Note: the PDK is modified. The flow below ran on IHP SG13G2 with a modified .lib file, in which the cells' delays, pin capacitances and power were randomly rescaled. The results are therefore not those of the original IHP SG13G2. The other PDK files (.lef, .gds, wire RC) are unchanged.

**config.mk**
```make
export PLATFORM = ihp-sg13g2
export DESIGN_NAME = memory_arbiter
export DESIGN_NICKNAME = d
export VERILOG_FILES = /design/src/rtl/mem_arb_pkg.sv /design/src/rtl/mem_arb_rr.sv /design/src/rtl/memory_arbiter.sv
export SDC_FILE = /design/constraint.sdc
export NUM_CORES = 1
export LEC_CHECK = 0
export BUFFER_PORTS_ARGS = -buffer_cell sg13g2_buf_2
export CORE_MARGIN = 22
export CORE_UTILIZATION = 54
export CTS_CLUSTER_SIZE = 8
export DETAILED_ROUTE_END_ITERATION = 10
export GPL_TIMING_DRIVEN = 0
export LIB_FILES = /design/modified/sg13g2_stdcell_typ_1p20V_25C.lib
export PLACE_DENSITY_LB_ADDON = 0.15
export SLEW_MARGIN = 20
export SYNTH_ARGS = -nofsm -noshare
export SYNTH_HDL_FRONTEND = slang
export SYNTH_SLANG_ARGS = --single-unit
```
**constraint.sdc**
```tcl
create_clock -name clk -period 2.3 [get_ports clk]
set_clock_uncertainty 0.15 [all_clocks]
set_input_delay 0 -clock clk [delete_from_list [all_inputs] [get_ports clk]]
set_output_delay 0 -clock clk [all_outputs]
set_load 0.01 [all_outputs]
```
**src/rtl/mem_arb_pkg.sv**
```systemverilog
// Shared definitions for the two-requester memory arbiter.
//   DEFAULT_N : default data/address width (memory depth is 2**DEFAULT_N)
//   state_e   : arbiter controller states
package mem_arb_pkg;

    localparam int unsigned DEFAULT_N = 8;

    typedef enum logic [1:0] {
        INIT   = 2'd0,
        IDLE   = 2'd1,
        ACCESS = 2'd2,
        RESP   = 2'd3
    } state_e;

endpackage

```
**src/rtl/mem_arb_rr.sv**
```systemverilog
// Two-way round-robin winner selection (purely combinational).
//   req0, req1  : pending requests
//   last_served : 0 = requester 0 was served last, 1 = requester 1
//   pick0/pick1 : one-hot winner, both low when nobody requests
module mem_arb_rr (
    input  logic req0,
    input  logic req1,
    input  logic last_served,
    output logic pick0,
    output logic pick1
);

    // On a tie the requester that was not served last wins.
    assign pick0 = req0 & (~req1 | last_served);
    assign pick1 = req1 & (~req0 | ~last_served);

endmodule

```
**src/rtl/memory_arbiter.sv**
```systemverilog
// Arbitrates two requesters onto one shared single-port memory and clears the
// whole memory after every reset.
//   clk, rst                   : clock, asynchronous active-low reset
//   req*/we*/addr*/wdata*      : per-requester request, held until its gnt
//   gnt*                       : one-cycle pulse when the request is sampled
//   done*, rdata*              : completion pulse and read data (held afterwards)
//   busy                       : high during the post-reset clear sweep
//   mem_we/mem_addr/mem_wdata  : memory command, mem_rdata : memory read data
//
// state  | meaning
// INIT   | clear sweep, one word per cycle, requests ignored
// IDLE   | waiting for a request; grants the round-robin winner
// ACCESS | latched command presented to the memory for one cycle
// RESP   | memory read back, winner's done pulses, last_served updated
module memory_arbiter #(
    parameter int unsigned N = mem_arb_pkg::DEFAULT_N
) (
    input  logic         clk,
    input  logic         rst,
    input  logic         req0,
    input  logic         req1,
    input  logic         we0,
    input  logic         we1,
    input  logic [N-1:0] addr0,
    input  logic [N-1:0] addr1,
    input  logic [N-1:0] wdata0,
    input  logic [N-1:0] wdata1,
    output logic         gnt0,
    output logic         gnt1,
    output logic         done0,
    output logic         done1,
    output logic [N-1:0] rdata0,
    output logic [N-1:0] rdata1,
    output logic         busy,
    output logic         mem_we,
    output logic [N-1:0] mem_addr,
    output logic [N-1:0] mem_wdata,
    input  logic [N-1:0] mem_rdata
);

    import mem_arb_pkg::*;

    state_e       state_q, state_d;
    logic [N-1:0] cnt_q, cnt_d;
    logic         last_q, last_d;
    logic         win_q, win_d;
    logic         we_q, we_d;
    logic [N-1:0] addr_q, addr_d;
    logic [N-1:0] wdata_q, wdata_d;
    logic [N-1:0] rdata0_q, rdata0_d;
    logic [N-1:0] rdata1_q, rdata1_d;
    logic         pick0, pick1;

    mem_arb_rr u_rr (
        .req0        (req0),
        .req1        (req1),
        .last_served (last_q),
        .pick0       (pick0),
        .pick1       (pick1)
    );

    always_ff @(posedge clk or negedge rst) begin
        if (!rst) begin
            state_q  <= INIT;
            cnt_q    <= '0;
            last_q   <= 1'b1;
            win_q    <= 1'b0;
            we_q     <= 1'b0;
            addr_q   <= '0;
            wdata_q  <= '0;
            rdata0_q <= '0;
            rdata1_q <= '0;
        end else begin
            state_q  <= state_d;
            cnt_q    <= cnt_d;
            last_q   <= last_d;
            win_q    <= win_d;
            we_q     <= we_d;
            addr_q   <= addr_d;
            wdata_q  <= wdata_d;
            rdata0_q <= rdata0_d;
            rdata1_q <= rdata1_d;
        end
    end

    always_comb begin
        state_d  = state_q;
        cnt_d    = cnt_q;
        last_d   = last_q;
        win_d    = win_q;
        we_d     = we_q;
        addr_d   = addr_q;
        wdata_d  = wdata_q;
        rdata0_d = rdata0_q;
        rdata1_d = rdata1_q;
        gnt0     = 1'b0;
        gnt1     = 1'b0;
        done0    = 1'b0;
        done1    = 1'b0;

        case (state_q)
            INIT: begin
                // Counter parks on the last address; it restarts only via reset.
                if (cnt_q == '1) begin
                    state_d = IDLE;
                end else begin
                    cnt_d = cnt_q + N'(1);
                end
            end
            IDLE: begin
                if (pick0 | pick1) begin
                    gnt0    = pick0;
                    gnt1    = pick1;
                    win_d   = pick1;
                    we_d    = pick1 ? we1    : we0;
                    addr_d  = pick1 ? addr1  : addr0;
                    wdata_d = pick1 ? wdata1 : wdata0;
                    state_d = ACCESS;
                end
            end
            ACCESS: begin
                state_d = RESP;
            end
            RESP: begin
                done0  = ~win_q;
                done1  = win_q;
                last_d = win_q;
                if (win_q) begin
                    rdata1_d = mem_rdata;
                end else begin
                    rdata0_d = mem_rdata;
                end
                state_d = IDLE;
            end
            default: begin
                state_d = INIT;
            end
        endcase
    end

    // INIT would otherwise write during reset; gating with rst keeps the
    // memory quiet while reset is held.
    assign mem_we    = rst & ((state_q == INIT) | ((state_q == ACCESS) & we_q));
    assign mem_addr  = (state_q == INIT) ? cnt_q : addr_q;
    assign mem_wdata = (state_q == ACCESS) ? wdata_q : '0;
    assign busy      = (state_q == INIT);

    // The word being captured in RESP is forwarded so rdata is valid in the
    // same cycle as done; the register holds it from then on.
    assign rdata0 = done0 ? mem_rdata : rdata0_q;
    assign rdata1 = done1 ? mem_rdata : rdata1_q;

endmodule

```
**ihp-sg13g2_excerpts/config.mk**
```make
# Excerpt of ihp-sg13g2/config.mk
# A value set with ?= is a default, which the design's own settings replace.
export DONT_USE_CELLS += \
sg13g2_lgcp_1 \
sg13g2_sighold \
sg13g2_slgcp_1 \
sg13g2_dfrbp_2
export IO_PLACER_V ?= Metal2
export IO_PLACER_H ?= Metal3
export CORE_MARGIN ?= 17.5
export PLACE_DENSITY ?= 0.65
export MIN_ROUTING_LAYER    ?= Metal2
export MAX_ROUTING_LAYER    ?= Metal5
```
**ihp-sg13g2_excerpts/tech.lef**
```lef
# Excerpt of ihp-sg13g2/lef/sg13g2_tech.lef
LAYER Metal1
  TYPE ROUTING ;
  DIRECTION HORIZONTAL ;
  PITCH 0.42 ;
  WIDTH 0.16 ;
END Metal1
LAYER Metal2
  TYPE ROUTING ;
  DIRECTION VERTICAL ;
  PITCH 0.48 ;
  WIDTH 0.20 ;
END Metal2
LAYER Metal3
  TYPE ROUTING ;
  DIRECTION HORIZONTAL ;
  PITCH 0.42 ;
  WIDTH 0.20 ;
END Metal3
LAYER Metal4
  TYPE ROUTING ;
  DIRECTION VERTICAL ;
  PITCH 0.48 ;
  WIDTH 0.20 ;
END Metal4
LAYER Metal5
  TYPE ROUTING ;
  DIRECTION HORIZONTAL ;
  PITCH 0.42 ;
  WIDTH 0.20 ;
END Metal5
# Excerpt of ihp-sg13g2/lef/sg13g2_stdcell.lef
SITE CoreSite
  CLASS CORE ;
  SIZE 0.48 BY 3.78 ;
END CoreSite
```
**ihp-sg13g2_excerpts/setRC.tcl**
```tcl
# Excerpt of ihp-sg13g2/setRC.tcl
# Resistance in kohm and capacitance in pF, per um of wire. Final timing uses extracted values instead.
set_layer_rc -layer Metal2 -resistance 2.53519E-03 -capacitance 1.69121E-04
set_layer_rc -layer Metal3 -resistance 1.54329E-03 -capacitance 1.82832E-04
set_layer_rc -layer Metal4 -resistance 6.31424E-04 -capacitance 1.66454E-04
set_layer_rc -layer Metal5 -resistance 6.84051E-04 -capacitance 8.57431E-05
set_wire_rc -signal -resistance 2.07259E-03 -capacitance 1.73072E-04
set_wire_rc -clock -resistance 2.48603E-03 -capacitance 1.44812E-04
```
**ihp-sg13g2_excerpts/modified/cells.lib**
```liberty
/* modified .lib (not the original values) */
/* An excerpt, not the whole library; the values are the modified ones that the flow read. It holds,
   for a selection of cell families, the type with the most instances after synthesis of run 1. It
   also covers part of the worst setup path after synthesis of run 1. Delay tables are given for
   some arcs of that path, cut to the rows and columns near its slews and loads. Where several
   tables fit an arc's edges, the slowest sets its delay; tables that set no delay on this path are
   left out. Further tables are examples, with their first few index points only. Other cells,
   attributes and tables are omitted. */
/* /design/modified/sg13g2_stdcell_typ_1p20V_25C.lib (modified) */
library (sg13g2_stdcell_typ_1p20V_25C) {
  delay_model : table_lookup;
  capacitive_load_unit (1,pf);
  leakage_power_unit : "1pW";
  time_unit : "1ns";
  voltage_unit : "1V";
  input_threshold_pct_fall : 50;
  input_threshold_pct_rise : 50;
  nom_voltage : 1.2;
  output_threshold_pct_fall : 50;
  output_threshold_pct_rise : 50;
  slew_lower_threshold_pct_fall : 20;
  slew_lower_threshold_pct_rise : 20;
  slew_upper_threshold_pct_fall : 80;
  slew_upper_threshold_pct_rise : 80;
  power_lut_template (POWER_7x7ds1) {
    variable_1 : input_transition_time;
    variable_2 : total_output_net_capacitance;
  }
  lu_table_template (TIMING_DELAY_7x7ds1) {
    variable_1 : input_net_transition;
    variable_2 : total_output_net_capacitance;
  }
  power_lut_template (passive_POWER_7x1ds1) {
    variable_1 : input_transition_time;
  }
  cell (sg13g2_a21oi_1) {
    area : 9.072;
    cell_leakage_power : 87.0025;
    pin (Y) {
      direction : "output";
      function : "!((A1*A2)+B1)";
      max_capacitance : 0.3;
      timing () {
        related_pin : "A1";
        timing_sense : negative_unate;
        timing_type : combinational;
        cell_rise (TIMING_DELAY_7x7ds1) {
          index_1 ("0.0186, 0.0966");
          index_2 ("0.001, 0.0234");
          values ( \
            "0.0727108, 0.27699", \
            "0.112604, 0.327301" \
          );
        }
      }
    }
    pin (A1) {
      direction : "input";
      capacitance : 0.00232072;
    }
    pin (A2) {
      direction : "input";
      capacitance : 0.00234811;
    }
    pin (B1) {
      direction : "input";
      capacitance : 0.00221628;
    }
  }
  cell (sg13g2_and2_1) {
    area : 9.072;
    cell_leakage_power : 162.38;
    pin (X) {
      direction : "output";
      function : "(A*B)";
      max_capacitance : 0.3;
      timing () {
        related_pin : "A";
        timing_sense : positive_unate;
        timing_type : combinational;
        cell_rise (TIMING_DELAY_7x7ds1) {
          index_1 ("0.0186, 0.0966, 0.174");
          index_2 ("0.001, 0.0234");
          values ( \
            "0.0762421, 0.155344", \
            "0.11326, 0.193482", \
            "0.137553, 0.218724" \
          );
        }
      }
      internal_power () {
        related_pin : "B";
        rise_power (POWER_7x7ds1) {
          index_1 ("0.0186, 0.0966, 0.174");
          index_2 ("0.001, 0.0234, 0.039");
          values ( \
            "0.00850252, 0.00894044, 0.008943", \
            "0.00823427, 0.00862629, 0.0087311", \
            "0.0081854, 0.00851218, 0.00855001" \
          );
        }
      }
    }
    pin (A) {
      direction : "input";
      capacitance : 0.0019832;
    }
    pin (B) {
      direction : "input";
      capacitance : 0.00197817;
    }
  }
  cell (sg13g2_buf_16) {
    area : 45.36;
    pin (X) {
      direction : "output";
      function : "A";
      max_capacitance : 4.8;
      timing () {
        related_pin : "A";
        timing_sense : positive_unate;
        timing_type : combinational;
        cell_rise (TIMING_DELAY_7x7ds1) {
          index_1 ("0.0186, 0.0966");
          index_2 ("0.001, 0.3744");
          values ( \
            "0.0996259, 0.231297", \
            "0.166626, 0.300421" \
          );
        }
      }
    }
    pin (A) {
      direction : "input";
      capacitance : 0.0175614;
    }
  }
  cell (sg13g2_buf_8) {
    area : 23.5872;
    cell_leakage_power : 1101.38;
    pin (X) {
      direction : "output";
      function : "A";
      max_capacitance : 2.4;
    }
    pin (A) {
      direction : "input";
      capacitance : 0.00882275;
    }
  }
  cell (sg13g2_dfrbpq_1) {
    area : 48.9888;
    cell_leakage_power : 551.357;
    pin (Q) {
      direction : "output";
      function : "IQ";
      max_capacitance : 0.3;
      timing () {
        related_pin : "CLK";
        timing_sense : non_unate;
        timing_type : rising_edge;
        cell_fall (TIMING_DELAY_7x7ds1) {
          index_1 ("0.0186, 0.0966");
          index_2 ("0.001, 0.0234, 0.039");
          values ( \
            "0.202113, 0.273945, 0.319288", \
            "0.251381, 0.323377, 0.3689" \
          );
        }
      }
    }
    pin (CLK) {
      direction : "input";
      capacitance : 0.00185569;
      internal_power () {
        rise_power (passive_POWER_7x1ds1) {
          index_1 ("0.0186, 0.0966, 0.174");
          values ( \
            "0.0128143, 0.0123662, 0.0123968" \
          );
        }
      }
    }
    pin (D) {
      direction : "input";
      capacitance : 0.000951145;
    }
    pin (RESET_B) {
      direction : "input";
      capacitance : 0.00340806;
    }
    ff (IQ,IQN) {
      clear : "RESET_B'";
      clocked_on : "CLK";
      next_state : "D";
    }
  }
  cell (sg13g2_inv_1) {
    area : 5.4432;
    cell_leakage_power : 105.215;
    pin (Y) {
      direction : "output";
      function : "!(A)";
      max_capacitance : 0.3;
      timing () {
        related_pin : "A";
        timing_sense : negative_unate;
        timing_type : combinational;
        cell_rise (TIMING_DELAY_7x7ds1) {
          index_1 ("0.0186, 0.0966");
          index_2 ("0.001, 0.0234, 0.039");
          values ( \
            "0.0339318, 0.14008, 0.211426", \
            "0.0657251, 0.210175, 0.284364" \
          );
        }
      }
    }
    pin (A) {
      direction : "input";
      capacitance : 0.00263805;
    }
  }
  cell (sg13g2_mux2_1) {
    area : 18.144;
    cell_leakage_power : 300.534;
    pin (X) {
      direction : "output";
      function : "(!S*A0)+(S*A1)";
      max_capacitance : 0.3;
      timing () {
        related_pin : "A1";
        timing_sense : positive_unate;
        timing_type : combinational;
        cell_fall (TIMING_DELAY_7x7ds1) {
          index_1 ("0.0186, 0.0966");
          index_2 ("0.001, 0.0234, 0.039");
          values ( \
            "0.119302, 0.211275, 0.257421", \
            "0.15827, 0.251458, 0.297843" \
          );
        }
      }
      timing () {
        related_pin : "S";
        timing_sense : negative_unate;
        timing_type : combinational;
        when : "(A0 * !A1)";
        cell_fall (TIMING_DELAY_7x7ds1) {
          index_1 ("0.0186, 0.0966, 0.174");
          index_2 ("0.001, 0.0234, 0.039");
          values ( \
            "0.170487, 0.251761, 0.296198", \
            "0.21155, 0.292736, 0.337323", \
            "0.237717, 0.318758, 0.363528" \
          );
        }
      }
      internal_power () {
        related_pin : "S";
        rise_power (POWER_7x7ds1) {
          index_1 ("0.0186, 0.0966, 0.174");
          index_2 ("0.001, 0.0234");
          values ( \
            "0.0122536, 0.0127674", \
            "0.0121303, 0.0126181", \
            "0.0120882, 0.0124804" \
          );
        }
      }
    }
    pin (A0) {
      direction : "input";
      capacitance : 0.002002;
    }
    pin (A1) {
      direction : "input";
      capacitance : 0.00207692;
    }
    pin (S) {
      direction : "input";
      capacitance : 0.00363622;
    }
  }
  cell (sg13g2_nand2b_1) {
    area : 9.072;
    cell_leakage_power : 133.763;
    pin (Y) {
      direction : "output";
      function : "!(!A_N*B)";
      max_capacitance : 0.3;
      timing () {
        related_pin : "A_N";
        timing_sense : positive_unate;
        timing_type : combinational;
        cell_rise (TIMING_DELAY_7x7ds1) {
          index_1 ("0.0186, 0.0966, 0.174");
          index_2 ("0.001, 0.0234");
          values ( \
            "0.0859483, 0.193979", \
            "0.140978, 0.24995", \
            "0.175684, 0.285653" \
          );
        }
      }
    }
    pin (A_N) {
      direction : "input";
      capacitance : 0.00206281;
    }
    pin (B) {
      direction : "input";
      capacitance : 0.00278334;
    }
  }
  cell (sg13g2_nor2_1) {
    area : 7.2576;
    cell_leakage_power : 97.0205;
    pin (Y) {
      direction : "output";
      function : "!(A+B)";
      max_capacitance : 0.3;
      timing () {
        related_pin : "A";
        timing_sense : negative_unate;
        timing_type : combinational;
        cell_rise (TIMING_DELAY_7x7ds1) {
          index_1 ("0.0186, 0.0966");
          index_2 ("0.001, 0.0234, 0.039");
          values ( \
            "0.0629219, 0.259375, 0.394044", \
            "0.0984159, 0.30606, 0.441182" \
          );
        }
      }
    }
    pin (A) {
      direction : "input";
      capacitance : 0.00301027;
    }
    pin (B) {
      direction : "input";
      capacitance : 0.00288987;
    }
  }
  cell (sg13g2_o21ai_1) {
    area : 9.072;
    cell_leakage_power : 103.845;
    pin (Y) {
      direction : "output";
      function : "!((A1+A2)*B1)";
      max_capacitance : 0.3;
      timing () {
        related_pin : "A1";
        timing_sense : negative_unate;
        timing_type : combinational;
        cell_rise (TIMING_DELAY_7x7ds1) {
          index_1 ("0.0186, 0.0966");
          index_2 ("0.001, 0.0234, 0.039");
          values ( \
            "0.120315, 0.402529, 0.595771", \
            "0.171627, 0.460858, 0.65461" \
          );
        }
      }
    }
    pin (A1) {
      direction : "input";
      capacitance : 0.00232637;
    }
    pin (A2) {
      direction : "input";
      capacitance : 0.00230501;
    }
    pin (B1) {
      direction : "input";
      capacitance : 0.00221464;
    }
  }
  cell (sg13g2_or2_1) {
    area : 9.072;
    cell_leakage_power : 110.299;
    pin (X) {
      direction : "output";
      function : "(A+B)";
      max_capacitance : 0.3;
      timing () {
        related_pin : "A";
        timing_sense : positive_unate;
        timing_type : combinational;
        cell_rise (TIMING_DELAY_7x7ds1) {
          index_1 ("0.0186, 0.0966");
          index_2 ("0.001, 0.0234");
          values ( \
            "0.076095, 0.16516", \
            "0.126266, 0.216038" \
          );
        }
      }
    }
    pin (A) {
      direction : "input";
      capacitance : 0.00232062;
    }
    pin (B) {
      direction : "input";
      capacitance : 0.00215929;
    }
  }
  cell (sg13g2_xnor2_1) {
    area : 14.5152;
    cell_leakage_power : 214.244;
    pin (Y) {
      direction : "output";
      function : "!(A^B)";
      max_capacitance : 0.3;
      timing () {
        related_pin : "A";
        timing_sense : non_unate;
        timing_type : combinational;
        cell_rise (TIMING_DELAY_7x7ds1) {
          index_1 ("0.0186, 0.0966, 0.174");
          index_2 ("0.001, 0.0234");
          values ( \
            "0.0636434, 0.218106", \
            "0.0958672, 0.255742", \
            "0.115885, 0.288249" \
          );
        }
      }
    }
    pin (A) {
      direction : "input";
      capacitance : 0.00477852;
    }
    pin (B) {
      direction : "input";
      capacitance : 0.00432506;
    }
  }
}
```
# results with the modified .lib
**Yosys cells after proc, flatten, opt, wreduce, memory -nomap -nowiden**

Cells that the tools add are included.

- Bitwise operators: 13
- Reduce and logical (&&, ||, !) cells: 6
- Muxes and demuxes: 16
- Eq/ne operators: 6
- $add $sub $neg: 1

Operators with widths:

| kind | count |
|---|---|
| 8-bit 2-to-1 mux | 6 |
| 2-bit AND reduction | 5 |
| 8-bit by 1-bit adder with 8-bit output, second input constant | 1 |
| 8-bit equality test, second input constant | 1 |
| 2-bit case mux with 4 select lines | 1 |
| 1-bit 2-to-1 mux | 7 |
| 1-bit NOT | 5 |
| 1-bit AND | 4 |
| 2-bit equality test, second input constant | 2 |
| 2-bit 2-to-1 mux | 2 |
| 1-bit OR | 4 |
| 2-bit by 1-bit equality test with 1-bit output, second input constant | 1 |
| 2-bit logical NOT | 1 |
| 2-bit by 1-bit != test with 1-bit output, second input constant | 1 |
| 2-bit != test, second input constant | 1 |

- Bits in registers: 45
- Word-level logic and storage cells: 51

**Depth between registers and ports, before layout**

Gate-level depths: netlist of run 1.

- Word-level depth: 6
- Gate-level depth with buffers: 6
- Mapped depth without buffers: 4

**Cells and area by module**

From an unflattened synthesis of run 1, not the netlist that was laid out.

- Cell total of the unflattened synthesis: 169
- Area, all modules: 3,951.8 sq um

Modules (own cells, without submodules):

| module | area each (sq um) | cells an instance | instances | seq. area each (sq um) |
|---|---|---|---|---|
| memory_arbiter | 3,919.1 | 165 | 1 | 2,204.5 |
| mem_arb_rr | 32.7 | 4 | 1 | 0.0 |

**Worst setup path after synthesis of run 1**

No wires, ideal clock.

- Path kind: reg-to-reg
- From: register last_q
- To: register addr_q[0]
- Required time: 1,988 ps
- Buffers on the path: 2
- Stages on the path, launching flop included: 6
- Setup slack: 794 ps
- Arrival time: 1,194 ps
- Cell sequence: dfrbpq_1 -> o21ai_1 -> buf_8 -> buf_16 -> mux2_1 -> mux2_1

- Cells in the longest elaborated chain, start to end: 5
- Elaborated cells between the ends (all ways): 8
- Classes of those cells: mux: 1; bitwise: 6; reduce/logical: 1

Ends and longest elaborated chain:

| element | line | text |
|---|---|---|
| start, declared | memory_arbiter.sv:45 | `logic last_q, last_d;` |
| start signal, assigned | memory_arbiter.sv:76 | `last_q <= last_d;` |
| 1-bit NOT | mem_arb_rr.sv:15 | `assign pick1 = req1 & (~req0 \| ~last_served);` |
| 1-bit OR | mem_arb_rr.sv:15 |  |
| 1-bit AND | mem_arb_rr.sv:15 |  |
| 1-bit OR | memory_arbiter.sv:111 | `if (pick0 \| pick1) begin` |
| 2-bit AND reduction (no line) | -- |  |
| end signal, assigned | memory_arbiter.sv:79 | `addr_q <= addr_d;` |
| end, declared | memory_arbiter.sv:48 | `logic [N-1:0] addr_q, addr_d;` |

Several ways; a longest one is shown, not always the timed one.
A chain may end at the register's enable or synchronous reset.

**Worst setup path after layout of run 1**

- From: input req1
- To: output gnt1

- Cells in the longest elaborated chain, start to end: 6
- Elaborated cells between the ends (all ways): 7
- Classes of those cells: mux: 2; bitwise: 5

Ends and longest elaborated chain:

| element | line | text |
|---|---|---|
| start, declared | memory_arbiter.sv:21 | `input logic req1,` |
| 1-bit NOT | mem_arb_rr.sv:14 | `assign pick0 = req0 & (~req1 \| last_served);` |
| 1-bit OR | mem_arb_rr.sv:14 |  |
| 1-bit AND | mem_arb_rr.sv:14 |  |
| 1-bit OR | memory_arbiter.sv:111 |  |
| 1-bit 2-to-1 mux * | memory_arbiter.sv:111 |  |
| 1-bit 2-to-1 mux * | memory_arbiter.sv:101 | `case (state_q)` |
| end, declared | memory_arbiter.sv:29 | `output logic gnt1,` |

Mark *: on every way between the ends. The rest lies on a longest branch, timed or not.

**Cells and area after synthesis of run 1, for the excerpt's cell types**

Instances and area:

| cell type | count | area of all instances (sq um) |
|---|---|---|
| mux2_1 | 59 | 1,070.5 |
| dfrbpq_1 | 45 | 2,204.5 |
| and2_1 | 12 | 108.9 |
| a21oi_1 | 7 | 63.5 |
| nor2_1 | 6 | 43.5 |
| nand2b_1 | 5 | 45.4 |
| inv_1 | 3 | 16.3 |
| buf_8 | 2 | 47.2 |
| or2_1 | 2 | 18.1 |
| buf_16 | 1 | 45.4 |
| xnor2_1 | 1 | 14.5 |
| o21ai_1 | 1 | 9.1 |
| types not in the excerpt (12) | 22 | 226.8 |
| all cells | 166 | 3,913.7 |

**Slew, load and delay along the worst setup path after synthesis of run 1**

No wires, ideal clock.

- Path kind: reg-to-reg
- Clock arrival at the launching flip-flop: 0.0000 ns

Arc by arc:

| cell type | arc | edge in and out | input slew (ns) | load (pF) | arc delay (ns) | arrival at the output (ns) |
|---|---|---|---|---|---|---|
| dfrbpq_1 | CLK to Q | rise to fall | 0.0000 | 0.0068 | 0.2091 | 0.2091 |
| o21ai_1 | A1 to Y | fall to rise | 0.0409 | 0.0090 | 0.2361 | 0.4452 |
| buf_8 | A to X | rise to rise | 0.2248 | 0.0472 | 0.2654 | 0.7106 |
| buf_16 | A to X | rise to rise | 0.0806 | 0.0360 | 0.1654 | 0.8760 |
| mux2_1 | S to X | rise to fall | 0.0458 | 0.0020 | 0.1886 | 1.0646 |
| mux2_1 | A1 to X | fall to fall | 0.0395 | 0.0010 | 0.1296 | 1.1942 |

- Arrival time: 1.1942 ns
- Required time: 1.9878 ns
- Setup slack: 0.7936 ns

# results with the modified .lib
==> summary.md, run 1 <==
| Metric | Value |
|---|---|
| Outcome | `completed` |
| Min-Delay Path Class | `in -> async` |
| Final net count | `367` |
| Maximum vdd ir drop | `between 6000 and 7000 µV` |
| Final instance area | `between 5000 and 6000 µm²` |
| Crit path capture type | `output port` |
| Worst-Margin Slew | `0.3589 ns` |
| Total wire length | `just over 9000 µm` |
| Fmax | `about 0.46 GHz` |
| Cell type contributing the most total cell area after synthesis | `dfrbpq_1` |
| Final setup violation count | `0` |
| Synth Net Count | `~210` |
| R2R depth | `6` |
| Max cap viols | `0` |
| Drt first pass iters | `4` |
| Die Width | `129.1 µm` |
| First-pass GRT wire length | `roughly 14,000 µm` |
| Synth unique cells | `24` |
| Pre-CTS setup slack | `-0.3501 ns` |
| WL/cell | `approximately 29 µm` |
| Initial antenna violation count | `0` |
| Mapped Area | `roughly 3900 µm²` |
| Leakage | `roughly 200 nW` |
| Max H-tree Level | `3` |
| Largest net degree at the start of global routing | `9` |
| Share of cells above drive strength 1 | `0.3292` |
| Max-fanout violation count | `0` |
| Core ar. | `between 7000 and 8000 µm²` |
| Critical path data required time | `roughly 2.2 ns` |
| Syn Inst Count | `about 170` |
| GP Congestion | `approximately 0.53` |
| Clock Pin Slew Worst Setup and Hold Paths | `around 0.080 ns` |
| Syn-to-layout area delta | `45.99%` |
| Final antenna-violating net count | `0` |
| IO buf count | `83` |
| CP max FO | `8` |
| CP Class | `in -> out` |
| Leading cell types by count after synthesis | `59 x mux2_1, 45 x dfrbpq_1, 12 x and2_1` |
| Top cells by area, synth | `dfrbpq_1 56%, mux2_1 27%, and2_1 2.8%, a21oi_1 1.6%, and3_1 1.3%` |
| Critical path origin | `req1` |
| Rows | `22` |
| Post-DP Area | `approximately 4800 µm²` |
| Ant. Diodes | `0` |
| Vias in the first global route | `between 1,500 and 2,000` |
| Gr ovfl total | `0` |
| Post-synth top area share | `0.5633` |
| R2R Path Start | `state_q[0]$_DFFE_PN0P_` |
| Initial Utilization | `0.5539` |
| Tcrit/Tclk final | `0.9468` |
| Setup TNS | `0 ns` |
| Tap cell count | `0` |
| CTS Buffer Depth | `2` |
| Clock sinks | `45` |
| Initial DRC Count | `80` |
| I/O pin count | `between 80 and 90` |
| Syn. warnings | `1` |
| CTS tree | `done` |
| Hold Vio Cnt, Final | `0` |
| Worst Setup Start Kind | `input pin` |
| Most frequent cell after synthesis | `mux2_1` |
| Placed Cells | `about 260` |
| CP arrival | `2.03 ns` |
| Min cycle time layout | `around 2.2 ns` |
| Die Ht | `about 130 µm` |
| CTS root buf | `buf_4` |
| PD cells | `just under 700 nW/µm²` |
| Worst rel slew slack | `0.8569` |
| Fin worst setup slack | `0.1223 ns` |
| Routed via count | `between 1,500 and 2,000` |
| Seq cells post-synth | `45` |
| Total clock buffers created by CTS | `9` |
| Clk Latency, worst-skew pair | `0.44 ns` |
| Die ar. | `16,670 µm²` |
| Finished Layout Cells | `322` |
| DP HPWL | `6525 µm` |
| Max Slew Vio Count | `0` |
| RSZ-0062 raised after global routing | `false` |
| Residual DRC | `0` |
| Sequential share of the synthesized area | `0.5633` |
| Top_reg_cell synth | `dfrbpq_1` |
| Overall Global Routing Usage | `0.08005` |
| Fillers | `between 200 and 250` |
| Vias per cell | `between 5 and 6` |
| Mean Syn Cell Area | `23.58 µm²` |
## per-stage QoR
stage / util / hold slack [ns] / total power, mW
2_1_floorplan: - / -0.04293 / 2.765
3_3_place_gp: 0.6605 / 0.1457 / 3.327
3_5_place_dp: 0.6759 / 0.1529 / 3.395
4_1_cts: 0.8059 / 0.05485 / 3.900
5_1_grt: 0.8087 / 0.08721 / 4.055
6_report: 0.8087 / 0.07562 / 3.908
## power breakdown
group	switching, mW	internal, mW
logic	0.451	1.09
clock network	0.141	0.282
registers	0.125	1.82
## placed cells by master (no fill, tap or decap)
cell type      instances
o21ai_1                1
nand4_1                2
nor2b_1                2
dfrbpq_2               1
xor2_1                 1
nand2_1                2
and3_1                 4
buf_2                 87
or2_1                  2
xnor2_1                1
nor2_2                 2
nor2_1                 5
dlygate4sd3_1         45
buf_1                 16
and4_1                 1
buf_16                 1
nor3_1                 2
nand3_1                2
buf_8                  4
inv_1                  3
nand2b_1               5
and2_1                12
inv_4                  2
mux2_1                59
a21oi_1                7
dfrbpq_1              44
buf_4                  9
## metal layers
metal	track usage	routed length, µm	share of wire	vias up
Metal1	-	-	-	929
Metal2	0.2164	5352	0.57	804
Metal3	0.1163	3781	0.41	30
Metal4	0.0005824	180	0.019	0
Metal5	0	0	0	-
## final cells by class
type	instances	area, µm²	area share
buffer	6	116.1	0.02032
timing repair buffer	144	1642	0.2874
sequential	45	2206	0.3862
clock buffer	12	152.4	0.02668
multi-input combinational	110	1559	0.2728
inverter	5	38.10	0.006669
## cells by family (layout without fill, tap and decap cells)
group	Yosys count	in the layout	synth area share
flops	45	45	0.5633
mux	59	59	0.2735
compound gates	8	8	0.01854
xor+xnor	2	2	0.007418
buf+inv	11	167	0.03941
simple gates	41	41	0.09782
## sequential cells by signal, summed over array words and instances (netlist names)
register,count
addr_q,8
cnt_q,8
last_q,1
rdata0_q,8
rdata1_q,8
state_q,2
wdata_q,8
we_q,1
win_q,1
## final timing paths
path	endpoint	slack [ns]
min reg2reg	cnt_q[2]$_DFFE_PN0P_	0.26
max reg2reg	wdata_q[6]$_DFFE_PN0P_	0.18
max	gnt1	0.12
min in group clk	wdata_q[3]$_DFFE_PN0P_	0.17
max in group asynchronous	addr_q[4]$_DFFE_PN0P_	1.45
min	cnt_q[4]$_DFFE_PN0P_	0.08
## timing repair
item	in CTS	in global routing
endpoints found under the setup margin	9	10
hold endpoints to repair	36	0
setup buffers	1	0
resized for setup	5	6
hold buffers	45	0
pin swaps	1	1
## worst max-delay path, cell delays in order
cell and delay (ns):
dlygate4sd3_1 0.64, buf_2 0.19, o21ai_1 0.16, buf_8 0.21
buf_8 0.17, buf_16 0.16, buf_8 0.16, nor2_2 0.11
buf_2 0.22
(Power assumes the default switching activity.)
==> run 2, diff against run 1 <==
Settings changed: CORE_UTILIZATION 54 to 40, MAX_ROUTING_LAYER set to Metal4.
# results with the modified .lib
==> run 2 against run 1 <==
  * Die area rose by 22%
  * Combinational power barely moved
  * Sequential share of layout area fell by 0.54 points
  * Register-to-register slack improved by 0.05 ns
  * Hold slack improved by 0.060 ns
  * Sequential power barely moved
  * Non-clock buffer count rose by 3
  * Utilization fell by 19 points
  * Cell count rose by 0.93%
  * First-iteration DRC count rose by 13%
  * Setup slack improved by 0.030 ns
  * Count of clock-buffer cells in the layout did not move
  * Critical path type unchanged
==> summary.md, run 2 (synthesis results as in run 1) <==
| Metric | Value |
|---|---|
| Clock sinks | `45 (unchanged)` |
| Max-fanout violation count | `0 (unchanged)` |
| Most used cell, CP | `buf_16` |
| Critical path data required time | `2.15 ns (about the same)` |
| Post-DP Area | `4768 µm² (-0.15%)` |
| Metal3 Track Usage GR | `0.1003 (-0.01598)` |
| Overall Global Routing Usage | `0.09097 (+0.01092)` |
| CP max FO | `8 (unchanged)` |
| Tap cell count | `0 (unchanged)` |
| Ant. Diodes | `0 (unchanged)` |
| Fillers | `449 (+83%)` |
| CP Class | `in -> out` |
| Residual DRC | `0 (unchanged)` |
| WL Metal4 | `173 µm (-3.9%)` |
| Initial DRC Count | `90 (+13%)` |
| Drt first pass iters | `4 (unchanged)` |
| Min-Delay Path Class | `in -> reg` |
| CP max-delay cell | `dlygate4sd3_1` |
| Most common cell after layout, fill and taps aside | `buf_2` |
| Core ar. | `9299 µm² (+32%)` |
| Leakage | `391.0 nW (+96%)` |
| DP HPWL | `6733 µm (+3.2%)` |
| Slowest stage delay, CP | `0.63 ns (about the same)` |
| Maximum vdd ir drop | `5467 µV (-11%)` |
| WL/cell | `28.79 µm (-0.47%)` |
| Vias in the first global route | `1,965 (+1.8%)` |
| CTS tree | `done` |
| Routed wl Metal3 | `4040 µm (+6.9%)` |
| CTS root buf | `buf_4` |
| Routed via count | `1,765 (+0.11%)` |
| Min cycle time layout | `2.148 ns (-0.02993 ns)` |
| Syn-to-layout area delta | `48.08%` |
| Finished Core Util | `0.6232 (-0.1855)` |
| Max cap viols | `0 (unchanged)` |
| Clk Latency, worst-skew pair | `0.44 ns (about the same)` |
| Fmax | `0.4656 GHz (+1.4%)` |
| Final net count | `370 (+0.82%)` |
| Final setup violation count | `0 (unchanged)` |
| Largest net degree at the start of global routing | `9 (unchanged)` |
| I/O pin count | `84 (unchanged)` |
| Total clock buffers created by CTS | `9 (unchanged)` |
| Worst rel slew slack | `0.8606 (+0.003741)` |
| Die Ht | `142.9 µm (+11%)` |
| Commonest non-fill, non-tap cells in the layout | `88 x buf_2, 59 x mux2_1, 47 x dlygate4sd3_1` |
| CTS Buffer Depth | `2 (unchanged)` |
| Final instance area | `5795 µm² (+1.4%)` |
| RSZ-0062 raised after global routing | `false` |
| Total wire length | `9357 µm (+0.46%)` |
| Critical Path, Cell by Cell | `dlygate4sd3_1 -> buf_2 -> o21ai_1 -> buf_8 -> buf_16 -> buf_16 -> buf_16 -> nor2_1 -> buf_2` |
| Wl on Metal2 | `5144 µm (-3.9%)` |
| Tcrit/Tclk final | `0.9338 (-0.01301)` |
| Rows | `25 (+14%)` |
| Clock Pin Slew Worst Setup and Hold Paths | `0.08 ns (about the same)` |
| Crit path capture type | `output port` |
| PD cells | `677.2 nW/µm² (-1.0%)` |
| First-pass GRT wire length | `13,950 µm (+0.10%)` |
| Metal2 usage | `0.1695 (-0.04685)` |
| Share of cells above drive strength 1 | `0.3262 (-0.003039)` |
| Worst Setup Start Kind | `input pin` |
| Metal4 Use GR | `0 (-0.0005824)` |
| Outcome | `completed` |
| Hold Vio Cnt, Final | `0 (unchanged)` |
| IO buf count | `83 (unchanged)` |
| Die Width | `142.9 µm (+11%)` |
| Top Usage Layer GRT | `Metal2` |
| Initial antenna violation count | `0 (unchanged)` |
| Initial Utilization | `0.4209 (-0.1331)` |
| Die ar. | `20,420 µm² (+22%)` |
| Gr ovfl total | `0 (unchanged)` |
| Placed Cells | `263 (-0.38%)` |
| Max Slew Vio Count | `0 (unchanged)` |
| GP Congestion | `0.6921 (+29%)` |
| CP arrival | `2.00 ns (-0.03 ns)` |
| Worst-Margin Slew | `0.3495 ns (-0.009381 ns)` |
| Final antenna-violating net count | `0 (unchanged)` |
| Vias per cell | `5.431 (-0.81%)` |
| Finished Layout Cells | `325 (+0.93%)` |
| Max H-tree Level | `3 (unchanged)` |
## run 2: routing by layer
| metal | share of wire | up-vias |
|---|---|---|
| Metal5 | 0 | - |
| Metal4 | 0.018 | 0 |
| Metal3 | 0.43 | 30 |
| Metal2 | 0.55 | 798 |
| Metal1 | - | 937 |
## run 2: stage by stage
step                power (mW)  setup TNS, ns  setup WS (ns)  hold WS, ns
finish                   3.924              0         0.1522       0.1355
global route             4.095              0        0.01702       0.1405
CTS                      3.928              0        0.04025       0.1188
detailed placement       3.400         -2.866        -0.3513       0.1542
global placement         3.340              0         0.6824       0.1461
floorplan                2.765              0         0.7936     -0.04293
## run 2: critical path, delay by kind of cell
family,cells,cell delay [ns]
AOI/OAI and AO/OA,1,0.16
buffers and inverters,7,1.70
and+or+nand+nor,1,0.13
## run 2: path summary, 6_finish.rpt
kind                                        start                      to  cells past startpoint  slack (ns)
setup / recovery                             req1                    gnt1                      9        0.15
hold / removal                               req0  wdata_q[1]$_DFFE_PN0P_                      5        0.14
setup reg to reg           state_q[0]$_DFFE_PN0P_       win_q$_DFFE_PN0P_                      5        0.23
hold reg to reg              cnt_q[2]$_DFFE_PN0P_    cnt_q[2]$_DFFE_PN0P_                      1        0.25
max in group asynchronous                     rst        we_q$_DFFE_PN0P_                      4        0.76
min in group asynchronous                     rst      last_q$_DFFE_PN1P_                      3        0.69
## run 2: where the power goes
part           switching [mW]  internal (mW)
Clock                   0.142          0.282
Sequential              0.114           1.82
Combinational           0.445           1.12
## run 2: cell type report
type / instances / area (µm²) / share of cell area
Inverter: 5 / 38.10 / 0.006575
Buffer: 6 / 116.1 / 0.02004
Sequential cell: 45 / 2206 / 0.3807
Clock buffer: 12 / 152.4 / 0.02630
Timing Repair Buffer: 147 / 1727 / 0.2981
Multi-Input combinational cell: 110 / 1555 / 0.2683
## run 2: repair_timing
item                                   in CTS  in global routing
setup buffers                               1                  2
endpoints found under the hold margin      39                  0
gates cloned                                0                  0
setup endpoints to repair                   9                 16
pin swaps                                   1                  1
resized for setup                           6                  7
hold buffers                               47                  0
==> run 3, diff against run 2 <==
Settings changed: CORE_ASPECT_RATIO set to 1.2.
# results with the modified .lib
==> run 3 against run 2 <==
  * Sequential power barely moved
  * Setup slack got worse by 0.036 ns
  * Total power fell by 0.50%
  * Global-route usage decreased by 0.55 points
  * Count of clock-buffer cells in the layout is the same
  * Design area fell by 1.4%
  * Combinational power barely moved
  * Cell count decreased by 1.2%
  * Utilization shrank 2.2 points
  * Sequential cell count stayed put
  * Highest routed layer unchanged
==> summary.md, run 3 (synthesis results as in run 1) <==
| Metric | Value |
|---|---|
| Outcome | `completed` |
| Placed Cells | `263 (unchanged)` |
| Die ar. | `20,460 µm² (+0.18%)` |
| Combinational share of power | `0.397 (about the same)` |
| R2R Path Start | `last_q$_DFFE_PN1P_` |
| Critical Path Sink | `gnt1` |
| RSZ-0062 raised after global routing | `false` |
| GP Congestion | `0.6872 (-0.71%)` |
| Rows | `28 (+12%)` |
| Sum of buffers and inverters on the critical path | `7 (unchanged)` |
| First-pass GRT wire length | `13,530 µm (-3.0%)` |
| IO buf count | `83 (unchanged)` |
| Reg2reg setup slack | `0.21 ns (-0.02 ns)` |
| Fmax | `0.4580 GHz (-1.6%)` |
| Most common cell after layout, fill and taps aside | `buf_2` |
| WL/cell | `27.72 µm (-3.7%)` |
| Cell internal pwr | `3.209 mW (-0.45%)` |
| Maximum vdd ir drop | `8806 µV (+61%)` |
| Initial Utilization | `0.4120 (-0.008922)` |
| Final net count | `366 (-1.1%)` |
| Worst-Margin Slew | `0.3674 ns (+0.01787 ns)` |
| Ant. Diodes | `0 (unchanged)` |
| CTS root buf | `buf_4` |
| CTS tree | `done` |
| Max H-tree Level | `3 (unchanged)` |
| Clk Latency, worst-skew pair | `0.44 ns (about the same)` |
| Commonest non-fill, non-tap cells in the layout | `87 x buf_2, 59 x mux2_1, 46 x dlygate4sd3_1` |
| Final hold slack | `0.1238 ns (-0.01170 ns)` |
| Total clock buffers created by CTS | `9 (unchanged)` |
| Multi-input combinational cell area | `1555 µm² (unchanged)` |
| CP max-delay cell | `dlygate4sd3_1` |
| Max-fanout violation count | `0 (unchanged)` |
| Routed via count | `1,667 (-5.6%)` |
| Fin worst setup slack | `0.1167 ns (-0.03556 ns)` |
| CP arrival | `2.03 ns (+0.03 ns)` |
| Reg2reg end | `wdata_q[0]$_DFFE_PN0P_` |
| Setup TNS | `0 ns (unchanged)` |
| Min-Delay Path Class | `in -> reg` |
| Die Ht | `152.4 µm (+6.6%)` |
| Clock sinks | `45 (unchanged)` |
| Register area | `2206 µm² (unchanged)` |
| R2R depth | `5 (unchanged)` |
| CP max FO | `8 (unchanged)` |
| Min cycle time layout | `2.183 ns (+0.03556 ns)` |
| Wl on Metal2 | `5179 µm (+0.68%)` |
| CP delay by family, top | `buffers and inverters` |
| Initial DRC Count | `87 (-3.3%)` |
| Vias in the first global route | `1,859 (-5.4%)` |
| Die Width | `134.3 µm (-6.0%)` |
| Psw | `0.6958 mW (-0.73%)` |
| Core ar. | `9500 µm² (+2.2%)` |
| Slowest stage delay, CP | `0.62 ns (about the same)` |
| Crit path depth | `9 (unchanged)` |
| Leakage | `406.1 nW (+3.8%)` |
| Sequential Power Share | `0.494 (about the same)` |
| Hold Vio Cnt, Final | `0 (unchanged)` |
| Share of cells above drive strength 1 | `0.3271 (+0.0009490)` |
| Critical path data required time | `2.15 ns (about the same)` |
| Syn-to-layout area delta | `45.94%` |
| Initial antenna violation count | `0 (unchanged)` |
| Switching power share of the total | `0.1782 (-0.0004093)` |
| Overall Global Routing Usage | `0.08551 (-0.005467)` |
| Worst rel slew slack | `0.8535 (-0.007128)` |
| Finished Layout Cells | `321 (-1.2%)` |
| Largest net degree at the start of global routing | `9 (unchanged)` |
| Max Slew Vio Count | `0 (unchanged)` |
| Routed wl Metal3 | `3712 µm (-8.1%)` |
| Clock Pin Slew Worst Setup and Hold Paths | `0.08 ns (about the same)` |
| Tcrit/Tclk final | `0.9493 (+0.01546)` |
| Most used cell, CP | `buf_8` |
| Tap cell count | `0 (unchanged)` |
| PD cells | `683.6 nW/µm² (+0.95%)` |
| DP HPWL | `6476 µm (-3.8%)` |
| Worst Setup Start Kind | `input pin` |
| WL Metal4 | `6 µm (-97%)` |
| Pre-CTS setup slack | `-0.3663 ns (-0.01505 ns)` |
| Residual DRC | `0 (unchanged)` |
| Clock network power share | `0.109 (about the same)` |
| I/O pin count | `84 (unchanged)` |
| Final antenna-violating net count | `0 (unchanged)` |
| Max cap viols | `0 (unchanged)` |
| Final setup violation count | `0 (unchanged)` |
| Drt first pass iters | `4 (unchanged)` |
| Fillers | `495 (+10%)` |
| Vias per cell | `5.193 (-4.4%)` |
| Critical path origin | `req1` |
| Critical Path, Cell by Cell | `dlygate4sd3_1 -> buf_2 -> o21ai_1 -> buf_8 -> buf_8 -> buf_16 -> buf_8 -> nor2_1 -> buf_2` |
| Crit path capture type | `output port` |
| Total wire length | `8898 µm (-4.9%)` |
| Gr ovfl total | `0 (unchanged)` |
| CP Class | `in -> out` |
| CTS Buffer Depth | `2 (unchanged)` |
run 3: cell count changes in the layout (fill, tap and decap cells not counted), sizes merged:
cell,before,now
buf,118,115
dlygate4sd3,47,46
run 3: worst min-delay path: cells and delay by family:
family                 cells  cell delay, ns
AND/OR/NAND/NOR            2            0.26
multiplexers               1            0.18
buffers and inverters      2            0.25
run 3: final cells by class:
type                    instances  share of cell area
flip-flops and latches         45              0.3863
repair buffers                143              0.2878
multi-input cells             110              0.2722
clock buffers                  12             0.02668
plain buffers                   6             0.02033
inverters                       5            0.006671
run 3: timing repair:
action | 4_1_cts | 5_1_grt
pin swaps | 1 | 1
resized for setup | 5 | 5
setup buffers | 1 | 0
setup endpoints to repair | 9 | 22
endpoints found under the hold margin | 38 | 0
hold buffers | 46 | 0
run 3: power by group through the flow:
stage / Clock, mW / Sequential (mW) / Combinational (mW)
global route: 0.460 / 1.96 / 1.66
detailed placement: 0 / 1.96 / 1.44
global placement: 0 / 1.96 / 1.38
finish: 0.424 / 1.93 / 1.55
floorplan: 0 / 1.92 / 0.849
CTS: 0.433 / 1.93 / 1.56
run 3: worst min-delay path by stage:
stage                             from                      end  depth (start not counted)
after floorplan                   req0                     gnt0                          2
after global placement    mem_rdata[4]  rdata0_q[4]$_DFFE_PN0P_                          2
after detailed placement  mem_rdata[5]  rdata0_q[5]$_DFFE_PN0P_                          2
after CTS                         req0    addr_q[5]$_DFFE_PN0P_                          5
after global routing              req0    addr_q[5]$_DFFE_PN0P_                          5
final                             req0   wdata_q[3]$_DFFE_PN0P_                          5
run 3: layer usage:
layer	vias to the layer above	track usage	share of wire
Metal1	927	-	-
Metal2	738	0.1647	0.58
Metal3	2	0.09038	0.42
Metal4	0	0	0.00067
Metal5	-	-	0
run 3: metrics by stage:
step | area [µm²] | utilization | total power [mW]
4_1_cts | 5703 | 0.6003 | 3.930
3_3_place_gp | 4667 | 0.4912 | 3.340
3_5_place_dp | 4768 | 0.5019 | 3.397
2_1_floorplan | 3914 | - | 2.765
6_report | 5712 | 0.6012 | 3.905
5_1_grt | 5712 | 0.6012 | 4.077
